File: src/rtl/uart_rx_fifo.sv
// Receive-side show-ahead FIFO behind the UART receiver, with per-entry frame
// status, sticky overrun flag and saturating error/overrun counters.
module uart_rx_fifo #(
    parameter int unsigned DATA_WIDTH = 8,
    parameter int unsigned DEPTH      = 8,
    parameter int unsigned ADDR_WIDTH = 3,
    parameter int unsigned CNT_WIDTH  = 8
) (
    input  logic                  CLK,
    input  logic                  RST,
    input  logic [DATA_WIDTH-1:0] P_DATA,
    input  logic                  data_valid,
    input  logic                  par_err_in,
    input  logic                  stp_err_in,
    input  logic                  drop_err_en,
    input  logic                  rd_ready,
    input  logic                  clr_stat,
    output logic [DATA_WIDTH-1:0] rd_data,
    output logic [1:0]            rd_status,
    output logic                  rd_valid,
    output logic [ADDR_WIDTH:0]   fifo_count,
    output logic                  full,
    output logic                  overrun,
    output logic [CNT_WIDTH-1:0]  par_err_cnt,
    output logic [CNT_WIDTH-1:0]  stp_err_cnt,
    output logic [CNT_WIDTH-1:0]  ovr_cnt
);

    localparam int unsigned CW = ADDR_WIDTH + 1;
    localparam int unsigned EW = DATA_WIDTH + 2;

    logic [EW-1:0]         r_mem [DEPTH];
    logic [ADDR_WIDTH-1:0] r_wr_ptr;
    logic [ADDR_WIDTH-1:0] r_rd_ptr;
    logic [CW-1:0]         r_count;
    logic                  r_rd_valid;
    logic                  r_full;
    logic [EW-1:0]         r_head;
    logic                  r_overrun;
    logic [CNT_WIDTH-1:0]  r_par_cnt;
    logic [CNT_WIDTH-1:0]  r_stp_cnt;
    logic [CNT_WIDTH-1:0]  r_ovr_cnt;

    logic                  w_err;
    logic                  w_evt;
    logic                  w_push_req;
    logic                  w_pop;
    logic                  w_wr_en;
    logic                  w_drop;
    logic [EW-1:0]         w_entry;
    logic [ADDR_WIDTH-1:0] w_rd_ptr_nxt;
    logic [CW-1:0]         w_count_nxt;
    logic [EW-1:0]         w_head_nxt;

    // Saturating increment; a same-cycle event overrides the clear.
    function automatic logic [CNT_WIDTH-1:0] cnt_next(
        input logic [CNT_WIDTH-1:0] cur,
        input logic                 inc,
        input logic                 clr
    );
        logic [CNT_WIDTH-1:0] res;
        res = cur;
        if (clr) begin
            res = inc ? CNT_WIDTH'(1) : '0;
        end else if (inc && (cur != '1)) begin
            res = cur + CNT_WIDTH'(1);
        end
        return res;
    endfunction

    always_comb begin
        w_err        = par_err_in | stp_err_in;
        w_evt        = data_valid | w_err;
        w_push_req   = w_evt & ~(drop_err_en & w_err);
        w_pop        = r_rd_valid & rd_ready;
        w_wr_en      = w_push_req & (~r_full | w_pop);
        w_drop       = w_push_req & r_full & ~w_pop;
        w_entry      = {stp_err_in, par_err_in, P_DATA};
        w_rd_ptr_nxt = r_rd_ptr + ADDR_WIDTH'(w_pop);
        w_count_nxt  = r_count;
        if (w_wr_en && !w_pop) begin
            w_count_nxt = r_count + CW'(1);
        end else if (!w_wr_en && w_pop) begin
            w_count_nxt = r_count - CW'(1);
        end
        // New entry becomes head when the FIFO is (or becomes) empty this cycle.
        w_head_nxt = r_head;
        if (w_wr_en && (r_count == CW'(w_pop))) begin
            w_head_nxt = w_entry;
        end else if (w_count_nxt != '0) begin
            w_head_nxt = r_mem[w_rd_ptr_nxt];
        end
    end

    always_ff @(posedge CLK) begin
        if (w_wr_en) begin
            r_mem[r_wr_ptr] <= w_entry;
        end
    end

    always_ff @(posedge CLK or negedge RST) begin
        if (!RST) begin
            r_wr_ptr   <= '0;
            r_rd_ptr   <= '0;
            r_count    <= '0;
            r_rd_valid <= 1'b0;
            r_full     <= 1'b0;
            r_head     <= '0;
            r_overrun  <= 1'b0;
            r_par_cnt  <= '0;
            r_stp_cnt  <= '0;
            r_ovr_cnt  <= '0;
        end else begin
            if (w_wr_en) begin
                r_wr_ptr <= r_wr_ptr + ADDR_WIDTH'(1);
            end
            r_rd_ptr   <= w_rd_ptr_nxt;
            r_count    <= w_count_nxt;
            r_rd_valid <= (w_count_nxt != '0);
            r_full     <= (w_count_nxt == CW'(DEPTH));
            r_head     <= w_head_nxt;
            r_overrun  <= w_drop | (r_overrun & ~clr_stat);
            r_par_cnt  <= cnt_next(r_par_cnt, par_err_in, clr_stat);
            r_stp_cnt  <= cnt_next(r_stp_cnt, stp_err_in, clr_stat);
            r_ovr_cnt  <= cnt_next(r_ovr_cnt, w_drop, clr_stat);
        end
    end

    assign rd_data     = r_head[DATA_WIDTH-1:0];
    assign rd_status   = r_head[EW-1:DATA_WIDTH];
    assign rd_valid    = r_rd_valid;
    assign fifo_count  = r_count;
    assign full        = r_full;
    assign overrun     = r_overrun;
    assign par_err_cnt = r_par_cnt;
    assign stp_err_cnt = r_stp_cnt;
    assign ovr_cnt     = r_ovr_cnt;

endmodule

File: config.mk
export PLATFORM = ihp-sg13g2
export DESIGN_NAME = uart_rx_fifo
export DESIGN_NICKNAME = d
export VERILOG_FILES = /design/src/rtl/uart_rx_fifo.sv
export SDC_FILE = /design/constraint.sdc
export NUM_CORES = 1
export LEC_CHECK = 0
export BUFFER_PORTS_ARGS = -buffer_cell sg13g2_buf_4
export CAP_MARGIN = 30
export CORE_UTILIZATION = 50
export CTS_BUF_LIST = sg13g2_buf_16
export CTS_CLUSTER_SIZE = 8
export DETAILED_ROUTE_END_ITERATION = 10
export PLACE_DENSITY = 0.81
export SETUP_SLACK_MARGIN = 0.4
export SLEW_MARGIN = 0
export SYNTH_ARGS = -nofsm -noshare
export SYNTH_HDL_FRONTEND = slang
export SYNTH_SLANG_ARGS = --single-unit
File: constraint.sdc
create_clock -name CLK -period 1.4 [get_ports CLK]
set_input_delay 0.14 -clock CLK [delete_from_list [all_inputs] [get_ports CLK]]
set_output_delay 0.14 -clock CLK [all_outputs]
set_load 0.1 [all_outputs]
== Yosys cells after proc, flatten, opt, wreduce, memory -nomap -nowiden ==
Memory sizes are Yosys's and may differ from the RTL's.
Index checks and enable logic that the tools add are counted.
Word-level totals
  flip-flop bits (word level): 47
  memory bits (writable): 80
  input bits: 16
  logic and storage cells: 66
  memories kept: 1
Operators by class
  add/subtract/negate cells: 7
  equality and inequality tests: 5
  muxes and demuxes: 15
  bitwise gates (word level): 15
  reduce and logical (&&, ||, !) cells: 13
Memories
  r_mem: words 8, width 10, read ports 1, clocked after memory_dff 0, wr ports 1, line 32  | logic [EW-1:0] r_mem [DEPTH];
Operator list (count)
  2-to-1 mux 8 bit: 6
  adder 8 x 1 -> 8 bit, second input constant: 3
  inequality test 8 bit, second input constant: 3
  2-to-1 mux 10 bit: 2
  2-to-1 mux 4 bit: 2
  nonzero test 2 bit: 4
  AND 1 bit: 7
  logical AND 1 bit: 6
  2-to-1 mux 1 bit: 5
  adder 4 x 1 -> 4 bit, second input constant: 1
  equality test 4 x 1 -> 1 bit: 1
  equality test 4 bit, second input constant: 1
  inverter 1 bit: 4
  OR 1 bit: 4
  nonzero test 4 bit: 1
  subtractor 4 x 1 -> 4 bit, second input constant: 1
  adder 3 x 1 -> 3 bit: 1
  adder 3 x 1 -> 3 bit, second input constant: 1
  zero test 1 bit: 2

== Depth between registers and ports, before layout ==
Gate-level depths: netlist of the first run.
  depth after elaboration: 12
  mapped depth: 10
  depth with buffers taken out: 6

== Least setup slack after synthesis of the first run ==
OpenSTA, ideal clock, no wires.
  kind: register -> register
  start: register r_count[1], in the netlist fifo_count[1]
  end: register r_head[3]
  arrival: 1535 ps
  slack: -262 ps
  stages on the path, launching flop included: 9
  path buffers: 2
  period minus slack after synthesis: 1662 ps
  path through: dfrbpq_1 > buf_4 > nor2b_1 > and4_1 > mux2_1 > and2_1 > buf_4 > a21o_1 > mux2_1
On the way
  word-level cells in the longest chain between the ends: 5
  elaborated cells between the ends (all ways): 9
  those cells by class: add/sub: 2; eq/ne: 1; mux: 3; reduce/logical: 3
Ends and longest elaborated chain
  from (decl): line 35  | logic [CW-1:0] r_count;
  from (signal assigned): line 118  | r_count <= w_count_nxt;
  subtractor 4 x 1 -> 4 bit: line 84  | w_count_nxt = r_count - CW'(1);
  2-to-1 mux 4 bit: line 83  | end else if (!w_wr_en && w_pop) begin
  2-to-1 mux 4 bit: line 81  | if (w_wr_en && !w_pop) begin
  nonzero test 4 bit: line 90  | end else if (w_count_nxt != '0) begin
  nonzero test 2 bit (no source line)
  to (signal assigned): line 121  | r_head <= w_head_nxt;
  to (decl): line 38  | logic [EW-1:0] r_head;
Several ways; a longest one is shown, not always the timed one.
A chain may end at the register's enable or synchronous reset.

== Final worst setup path of the first run ==
  start: register r_rd_valid, in the netlist rd_valid
  end: register r_head[0]
On the way
  word-level cells in the longest chain between the ends: 9
  elaborated cells between the ends (all ways): 17
  those cells by class: add/sub: 1; eq/ne: 1; mux: 4; bitwise: 3; reduce/logical: 7; memory: 1
Ends and longest elaborated chain
  from (decl): line 36  | logic r_rd_valid;
  from (signal assigned): line 119  | r_rd_valid <= (w_count_nxt != '0);
  AND 1 bit (*): line 75  | w_pop = r_rd_valid & rd_ready;
  parallel branches: the longest is 8 deep, another holds memory (8 x 10 bit)
Mark *: on every way between the ends. The select of a mux whose other input is x is not followed.

==> flow_summary.ini, run 1 <==
[status]
outcome = finished, violations left
violations = max-fanout violations

[synthesis]
synth_most_common_cell = dfrbpq_1
yosysTopAreaCellShare = 0.519
synthCells = 635
yosys_warnings = 1
synthTopCellsByCount = dfrbpq_1, mux2_1, o21ai_1, inv_1, nor2_1
ys_seq_elements = 127
synth_top_cells_by_area = dfrbpq_1, mux2_1, o21ai_1, a22oi_1, nor2_1
synth_area_sq_um = 12000
yosysSeqAreaShare = 0.519
synthDistinctLibCells = 32
yosysTopAreaCell = dfrbpq_1
syn-mean-instance-area_sq_um = 18.9
ys.flop_type = dfrbpq_1

[sta]
drv_fanout = 1
postLayoutSetupSlackWorst_ps = 87.3
setup_violations = 0
hold_ws_ps = 53.7
hold_violations = 0
fmax_ghz = 0.762
fin_crit_ps = 1310
worstMarginPinSlew_ps = 333
fin_crit_sh = 0.938
maxSlewHeadroom = 0.867
slew_viol_final = 0
fin_worst_skew_ps = 10.5
tns_ps = 0
rsz0062_at_grt = yes

[grt]
grt_max_degree = 17
grt_pass1_vias = 5734
track_usage = 0.0990
antenna_found_initial = 0
overflow = 0
grt_pass1_wl_microns = 40900

[pwr]
p_leak_nw = 610
p_sw_mw = 5.82
combPwrFrac = 0.302
internal_power_mw = 15.0
clkPwrFrac = 0.323
vdd_ir_drop_max_uv = 8070
power_density_nw_per_um2 = 1260
p_seq_frac = 0.375
switching_share = 0.279

[die]
start_util = 0.513
core-area_sq_um = 23400
die_w_microns = 190
dieHeight_microns = 190
dieArea_sq_um = 36100
std_cell_rows = 40
boundaryPins = 57
tapCellCount = 0

[clock_network]
cts_tree = done
numCtsBuffers = 49
cts.clk_slew.worst_paths_ps = 20
cts_buffer_depth = 3
htree_levels = 5
clkLatencyLatePin_ps = 290
cts-root-buf = buf_16
cts.sinks = 127

[detailed_routing]
drc = 0
drt_iter0_drc = 556
metal2_length_microns = 14700
vias = 5948
wire_per_inst_microns = 31.5
antenna_left = 0
dr.pass1.iters = 5
wl_metal3_microns = 11300
wl_microns = 28100
dr_wl_metal4_microns = 2070
viasPerCell = 6.68

[critical_path]
r2r-end = r_head[0]
crit_required_ps = 1550
max_stage_delay_ps = 210
path_class = reg -> reg
crit_path_start_kind = flip-flop
cp_slowest_cell = dfrbpq_2
end_kind = flip-flop
crit_top_cell = a22oi_1
r2r-start = rd_valid
arrival_ps = 1460
path_cells = nand4_1, xor2_1, buf_4, mux2_1, a22oi_1, or3_1, a22oi_1
critPathMaxFanout = 7
r2r_slack_ps = 90
rr_worst_depth = 7
crit_start = rd_valid

[finish]
finalNetCount = 905
diodes = 0
area_growth_pct = 38.4
final_core_util = 0.711
drive_gt1_frac = 0.255

[job]
cap_violations = 0

[place]
dp_hpwl_microns = 17200
place_congestion = 0.484
portBuffers = 56
pre_cts_ws_ps = 20.1

[hold_path]
hold_class = in -> async
## cell families after synthesis
family | Yosys count | share of synthesized area
AO/OA/AOI/OAI | 133 | 0.111
XOR/XNOR | 24 | 0.0290
buffers and inverters | 104 | 0.0717
flip-flops | 127 | 0.519
multiplexers | 106 | 0.162
other | 1 | 0.000605
AND/OR/NAND/NOR | 140 | 0.107
## area by class of cell
cell class | count | area (sq um)
timing repair buffer | 183 | 2190
inverter | 45 | 249
clock buffer | 49 | 2220
fill | 875 | 6760
multi-input combinational | 403 | 5070
clock inverter | 4 | 21.8
sequential | 127 | 6270
tie | 80 | 581
## state kept, by name, indices dropped and copies added (netlist names)
signal       count
fifo_count       4
full             1
overrun          1
ovr_cnt          8
par_err_cnt      8
r_head          10
r_mem           80
r_rd_ptr         3
r_wr_ptr         3
rd_valid         1
stp_err_cnt      8
## timing repair
action | 4_1_cts | 5_1_grt
pin swaps | 38 | 13
endpoints found under the hold margin | 3 | 0
resized for setup | 56 | 26
setup buffers | 35 | 10
gates cloned | 0 | 0
hold buffers | 1 | 0
endpoints found under the setup margin | 109 | 116
## power by group through the flow
stage	Sequential [mW]	Combinational, mW	Clock, mW
detailed placement	7.75	5.40	0
CTS	7.76	5.91	6.72
global route	7.93	6.70	6.92
global placement	7.70	5.23	0
finish	7.81	6.31	6.73
floorplan	8.27	3.62	0
## metrics by stage
step	std cells	area (sq um)	power [mW]
2_1_floorplan	714	12800	11.9
3_3_place_gp	792	13600	12.9
3_5_place_dp	792	13600	13.2
4_1_cts	881	16300	20.4
5_1_grt	891	16600	21.5
6_report	891	16600	20.8
## routing by layer
| metal | share of wire | vias up | track usage |
|---|---|---|---|
| Metal5 | 0.00046 | - | 0 |
| Metal4 | 0.074 | 4 | 0.00272 |
| Metal3 | 0.40 | 345 | 0.142 |
| Metal2 | 0.52 | 2844 | 0.266 |
| Metal1 | - | 2755 | - |
## layout by cell type (no fill, tap or decap), types with 3 or more instances in the layout
master | Yosys | routed
mux2_1 | 105 | 105
nor2_1 | 42 | 34
dfrbpq_1 | 127 | 98
or2_1 | 3 | 3
nor3_2 | 0 | 8
nor3_1 | 12 | 4
nand2_2 | 2 | 9
nand3b_1 | 3 | 3
or3_1 | 10 | 10
nor2_2 | 1 | 9
dfrbpq_2 | 0 | 29
xnor2_1 | 17 | 17
buf_1 | 29 | 73
inv_1 | 45 | 47
a21oi_1 | 24 | 19
and3_1 | 6 | 4
xor2_1 | 7 | 7
tiehi | 1 | 80
nor4_1 | 4 | 3
nand4_1 | 6 | 6
buf_2 | 14 | 24
a22oi_1 | 38 | 38
a21oi_2 | 0 | 5
and2_1 | 8 | 6
and4_1 | 4 | 4
nand2_1 | 15 | 8
nand3_1 | 10 | 10
nor2b_1 | 12 | 11
a221oi_1 | 9 | 9
o21ai_1 | 59 | 59
buf_16 | 0 | 50
buf_8 | 5 | 18
buf_4 | 11 | 66
## worst max-delay path, delay by kind of cell, from the launching register on
kind,cells,cell delay (ps)
buf+inv,1,170
mux,1,120
xor+xnor,1,180
flops,1,210
simple gates,2,340
compound gates,2,150
## how the worst max path moves through the flow
stage	slack [ps]	depth (start not counted)	end
2_1_floorplan	30	8	r_head[3]
3_3_place_gp	50	8	r_mem[3][6]
3_5_place_dp	20	8	r_mem[3][4]
4_1_cts	140	7	r_head[0]
5_1_grt	30	9	ovr_cnt[6]
6_report	90	7	r_head[0]
(Power assumes the default switching activity.)
==> run 2, diff against run 1 <==
PLACE_DENSITY = 0.84   (was 0.81)
clock period = 1.2 ns   (was 1.4 ns; I/O delays follow)
==> run 2 against run 1 <==
Net effect: the run ends with max-fanout violations, negative setup slack unresolved; combinational power increased by 58%; utilization increased by 9.6 points; flip-flop and latch count unchanged; final cell count increased by 10%; register-to-register slack got worse by 500 ps; via count increased by 30%; first-iteration DRC count increased by 140%.
==> flow_summary.ini, run 2 (synthesis gave the netlist of run 1 again) <==
[place]
place_congestion = 0.472
dp_hpwl_microns = 19000
pre_cts_ws_ps = -266
portBuffers = 56

[detailed_routing]
drt_iter0_drc = 1348
drc = 0
vias = 7736
wire_per_inst_microns = 48.2
dr.pass1.iters = 6
wl_microns = 47200
antenna_left = 0
viasPerCell = 7.89

[die]
tapCellCount = 0
start_util = 0.513
core-area_sq_um = 23400
die_w_microns = 190
dieHeight_microns = 190
std_cell_rows = 40
dieArea_sq_um = 36100
boundaryPins = 57

[grt]
grt_max_degree = 17
track_usage = 0.139
grt_pass1_wl_microns = 54700
antenna_found_initial = 0
overflow = 0
grt_pass1_vias = 6713

[pwr]
clkPwrFrac = 0.296
p_total_mw = 27.7
combPwrFrac = 0.362
switching_share = 0.325
internal_power_mw = 18.7
p_leak_nw = 562
vdd_ir_drop_max_uv = 20200
power_density_nw_per_um2 = 1470
p_sw_mw = 8.99
p_seq_frac = 0.342

[sta]
fmax_ghz = 0.620
slew_viol_final = 0
drv_fanout = 1
rsz0062_at_grt = yes
worstMarginPinSlew_ps = 368
maxSlewHeadroom = 0.853
hold_violations = 0
fin_crit_sh = 1.34
fin_worst_skew_ps = 41.3
setup_violations = 114
fin_crit_ps = 1610
postLayoutSetupSlackWorst_ps = -412

[finish]
final_core_util = 0.806
regMostFlops = r_mem
largest_register_ffs = 80
final_cell_mix = mux2_1, buf_1, dfrbpq_1
largest_registers = r_mem: 80 flops, r_head: 10 flops
diodes = 0
area_growth_pct = 57.1
finalNetCount = 992
layout_commonest_cell = mux2_1
drive_gt1_frac = 0.317
nFillCells = 573

[critical_path]
path_class = reg -> reg
crit_required_ps = 1350
critPathMaxFanout = 7
crit_path_start_kind = flip-flop
arrival_ps = 1760
end_kind = flip-flop

[clock_network]
cts.sinks = 127
cts_tree = done
clkLatencyLatePin_ps = 310
numCtsBuffers = 49
holdBufCountCts = 0
htree_levels = 5
cts.clk_slew.worst_paths_ps = 30
cts-root-buf = buf_16
cts_buffer_depth = 3

[status]
violations = max-fanout violations, negative setup slack
outcome = finished, violations left

[hold_path]
hold_class = in -> reg

[job]
cap_violations = 0
-- run 2: what timing repair did --
| item | 4_1_cts | 5_1_grt |
|---|---|---|
| cloned | 0 | 0 |
| setup buffers | 43 | 47 |
| setup endpoints to repair | 149 | 160 |
| resized for setup | 120 | 108 |
| pin swaps | 43 | 39 |
-- run 2: worst paths after layout --
kind / slack, ps / end / cells after the start / from
min: 30 / r_mem[1][3] / 2 / P_DATA[3]
min in group asynchronous: 140 / stp_err_cnt[2] / 2 / RST
max: -410 / r_head[5] / 10 / rd_valid
min reg2reg: 290 / r_mem[5][8] / 2 / r_mem[5][8]
max reg2reg: -410 / r_head[5] / 10 / rd_valid
max in group asynchronous: 650 / r_wr_ptr[2] / 3 / RST
-- run 2: power groups by stage --
stage	clock network, mW	registers (mW)	logic (mW)
2_1_floorplan	0	9.65	4.26
3_3_place_gp	0	8.96	6.54
3_5_place_dp	0	9.05	6.85
4_1_cts	7.93	9.09	7.79
5_1_grt	8.37	9.51	10.2
6_report	8.19	9.45	10.0
-- run 2: layer usage --
metal,GRT usage,routed length (microns)
Metal2,0.362,20300
Metal3,0.175,16100
Metal4,0.0455,10400
Metal5,0.0000974,400
-- run 2: critical path: stages (launching register included) --
cell      delay, ps
dfrbpq_2        210
buf_1            90
nand2_2         130
buf_2           120
nor4_2          100
mux2_1          150
and2_2          140
buf_4           130
buf_1           130
a221oi_1         80
a22oi_1         180
-- run 2: through the flow --
| step | hold slack [ps] | setup TNS (ps) | instances | instance area (sq um) |
|---|---|---|---|---|
| after floorplan | 217 | -3630 | 714 | 12800 |
| after global placement | 275 | -6350 | 833 | 14100 |
| after detailed placement | 285 | -7370 | 835 | 14100 |
| after CTS | 31.5 | -393 | 933 | 17500 |
| after global routing | -76.9 | -24600 | 980 | 18800 |
| final | 30.3 | -20010 | 980 | 18800 |
-- run 2: area by class of cell --
class                      count  area, sq um  area share
sequential                   127         6290       0.334
multi-input combinational    403         5130       0.272
timing repair buffer         270         4340       0.230
clock buffer                  49         2220       0.118
tie                           80          581      0.0308
inverter                      45          259      0.0138
clock inverter                 6         32.7     0.00173
==> run 3, diff against run 2 <==
PLACE_DENSITY = 0.81   (was 0.84)
clock period = 1.75 ns   (was 1.2 ns; I/O delays follow)
==> run 3 against run 2 <==
Net effect: the flow finishes with violations (max-fanout violations); sequential share of layout area increased by 6.0 points; global-route usage decreased by 4.9 points; final area fell by 16%; worst hold slack better by 64 ps; clock skew shrank 32 ps; worst setup slack better by 820 ps; register-to-register slack improved by 820 ps; utilization down 13 points; highest routed layer unchanged.
==> flow_summary.ini, run 3 (synthesis gave the netlist of run 1 again) <==
[sta]
worstMarginPinSlew_ps = 318
hold_ws_ps = 94.2
setup_violations = 0
tns_ps = 0
fin_worst_skew_ps = 8.87
slew_viol_final = 0
maxSlewHeadroom = 0.873
hold_violations = 0
rsz0062_at_grt = yes
drv_fanout = 1
fin_crit_ps = 1340
fin_crit_sh = 0.767
fmax_ghz = 0.745

[clock_network]
cts-root-buf = buf_16
htree_levels = 5
cts_tree = done
cts.clk_slew.worst_paths_ps = 20
holdBufCountCts = 0
clkLatencyLatePin_ps = 290
cts_buffer_depth = 3
cts.sinks = 127
numCtsBuffers = 49

[critical_path]
crit_path_start_kind = flip-flop
crit_buf_inv = 2
r2r-start = r_rd_ptr[1]
cpLargestDelayFamily = simple AND/OR/NAND/NOR gates
end_kind = flip-flop
crit_start = r_rd_ptr[1]
cp_slowest_cell = dfrbpq_2
critPathMaxFanout = 5
arrival_ps = 1490
crit_required_ps = 1900
path_cells = nand4_1, buf_2, xor2_1, buf_2, mux2_1, a22oi_1, or3_1, a22oi_1
max_stage_delay_ps = 220
path_class = reg -> reg

[detailed_routing]
antenna_left = 0
metal2_length_microns = 12900
dr.pass1.iters = 4
wire_per_inst_microns = 28.3
wl_microns = 24100
dr_wl_metal4_microns = 1020
wl_metal3_microns = 10100
drc = 0
drt_iter0_drc = 407
viasPerCell = 6.38
vias = 5427

[die]
dieHeight_microns = 190
std_cell_rows = 40
tapCellCount = 0
start_util = 0.513
core-area_sq_um = 23400
die_w_microns = 190
dieArea_sq_um = 36100
boundaryPins = 57

[pwr]
power_density_nw_per_um2 = 1020
combPwrFrac = 0.283
clkPwrFrac = 0.332
p_leak_nw = 630
p_seq_frac = 0.384
internal_power_mw = 11.8
vdd_ir_drop_max_uv = 17100
switching_share = 0.271
p_sw_mw = 4.38

[finish]
largest_registers = r_mem: 80 flops, r_head: 10 flops
regMostFlops = r_mem
final_core_util = 0.679
drive_gt1_frac = 0.192
finalNetCount = 863
fin_cells = 850
nFillCells = 962
largest_register_ffs = 80
area_growth_pct = 32.2
final_cell_mix = dfrbpq_1, mux2_1, tiehi
layout_commonest_cell = dfrbpq_1
diodes = 0

[hold_path]
hold_class = in -> reg
min_from = P_DATA[3]

[grt]
grt_max_degree = 17
antenna_found_initial = 0
overflow = 0
track_usage = 0.0895
grt_pass1_wl_microns = 37500
grt_pass1_vias = 5455

[place]
place_congestion = 0.480
dp_hpwl_microns = 17000
dp.cells = 776
portBuffers = 56

[status]
outcome = finished, violations left
violations = max-fanout violations

[job]
cap_violations = 0
## run 3: final cells by class
type,instances,area (sq um),share of cell area
flip-flops and latches,127,6240,0.394
inverters,45,245,0.0154
clock buffers,49,2220,0.140
tie cells,80,581,0.0366
clock inverters,5,27.2,0.00172
repair buffers,141,1580,0.0997
multi-input cells,403,4960,0.313
## run 3: worst paths after layout
path / slack [ps] / cells past startpoint / endpoint
setup / recovery: 410 / 8 / r_head[9]
hold / removal: 90 / 2 / r_mem[1][3]
setup reg to reg: 410 / 8 / r_head[9]
hold reg to reg: 290 / 2 / r_mem[1][8]
max in group asynchronous: 1130 / 3 / ovr_cnt[2]
min in group asynchronous: 100 / 1 / stp_err_cnt[5]
## run 3: stage by stage
step / total power [mW] / setup WS [ps] / cell area [sq um]
2_1_floorplan: 9.44 / 379 / 12600
3_3_place_gp: 10.3 / 227 / 13300
3_5_place_dp: 10.5 / 188 / 13300
4_1_cts: 16.0 / 406 / 15700
5_1_grt: 16.8 / 322 / 15900
6_report: 16.2 / 407 / 15900
## run 3: layer usage
layer,GRT usage,share of wire,vias up
Metal1,-,-,2669
Metal2,0.230,0.54,2544
Metal3,0.136,0.42,210
Metal4,0.00222,0.042,4
Metal5,0,0.00042,-
## run 3: power by group through the flow
stage / sequential, mW / combinational [mW] / clock, mW
finish: 6.21 / 4.58 / 5.37
CTS: 6.21 / 4.40 / 5.39
global placement: 6.15 / 4.15 / 0
detailed placement: 6.21 / 4.28 / 0
global route: 6.32 / 4.92 / 5.54
floorplan: 6.61 / 2.83 / 0
## run 3: repair_timing
item,4_1_cts,5_1_grt
setup endpoints to repair,52,55
setup buffers,7,13
gates resized for setup,16,21
pin swaps,3,3
## run 3: worst reg2reg max path, delay by kind of cell (launching register included)
kind	cells	stage delay, ps
muxes	1	100
xor gates and xnor gates	1	170
buffers and inverters	2	260
AOI/OAI and AO/OA	2	160
and+or+nand+nor	2	290
DFF	1	220
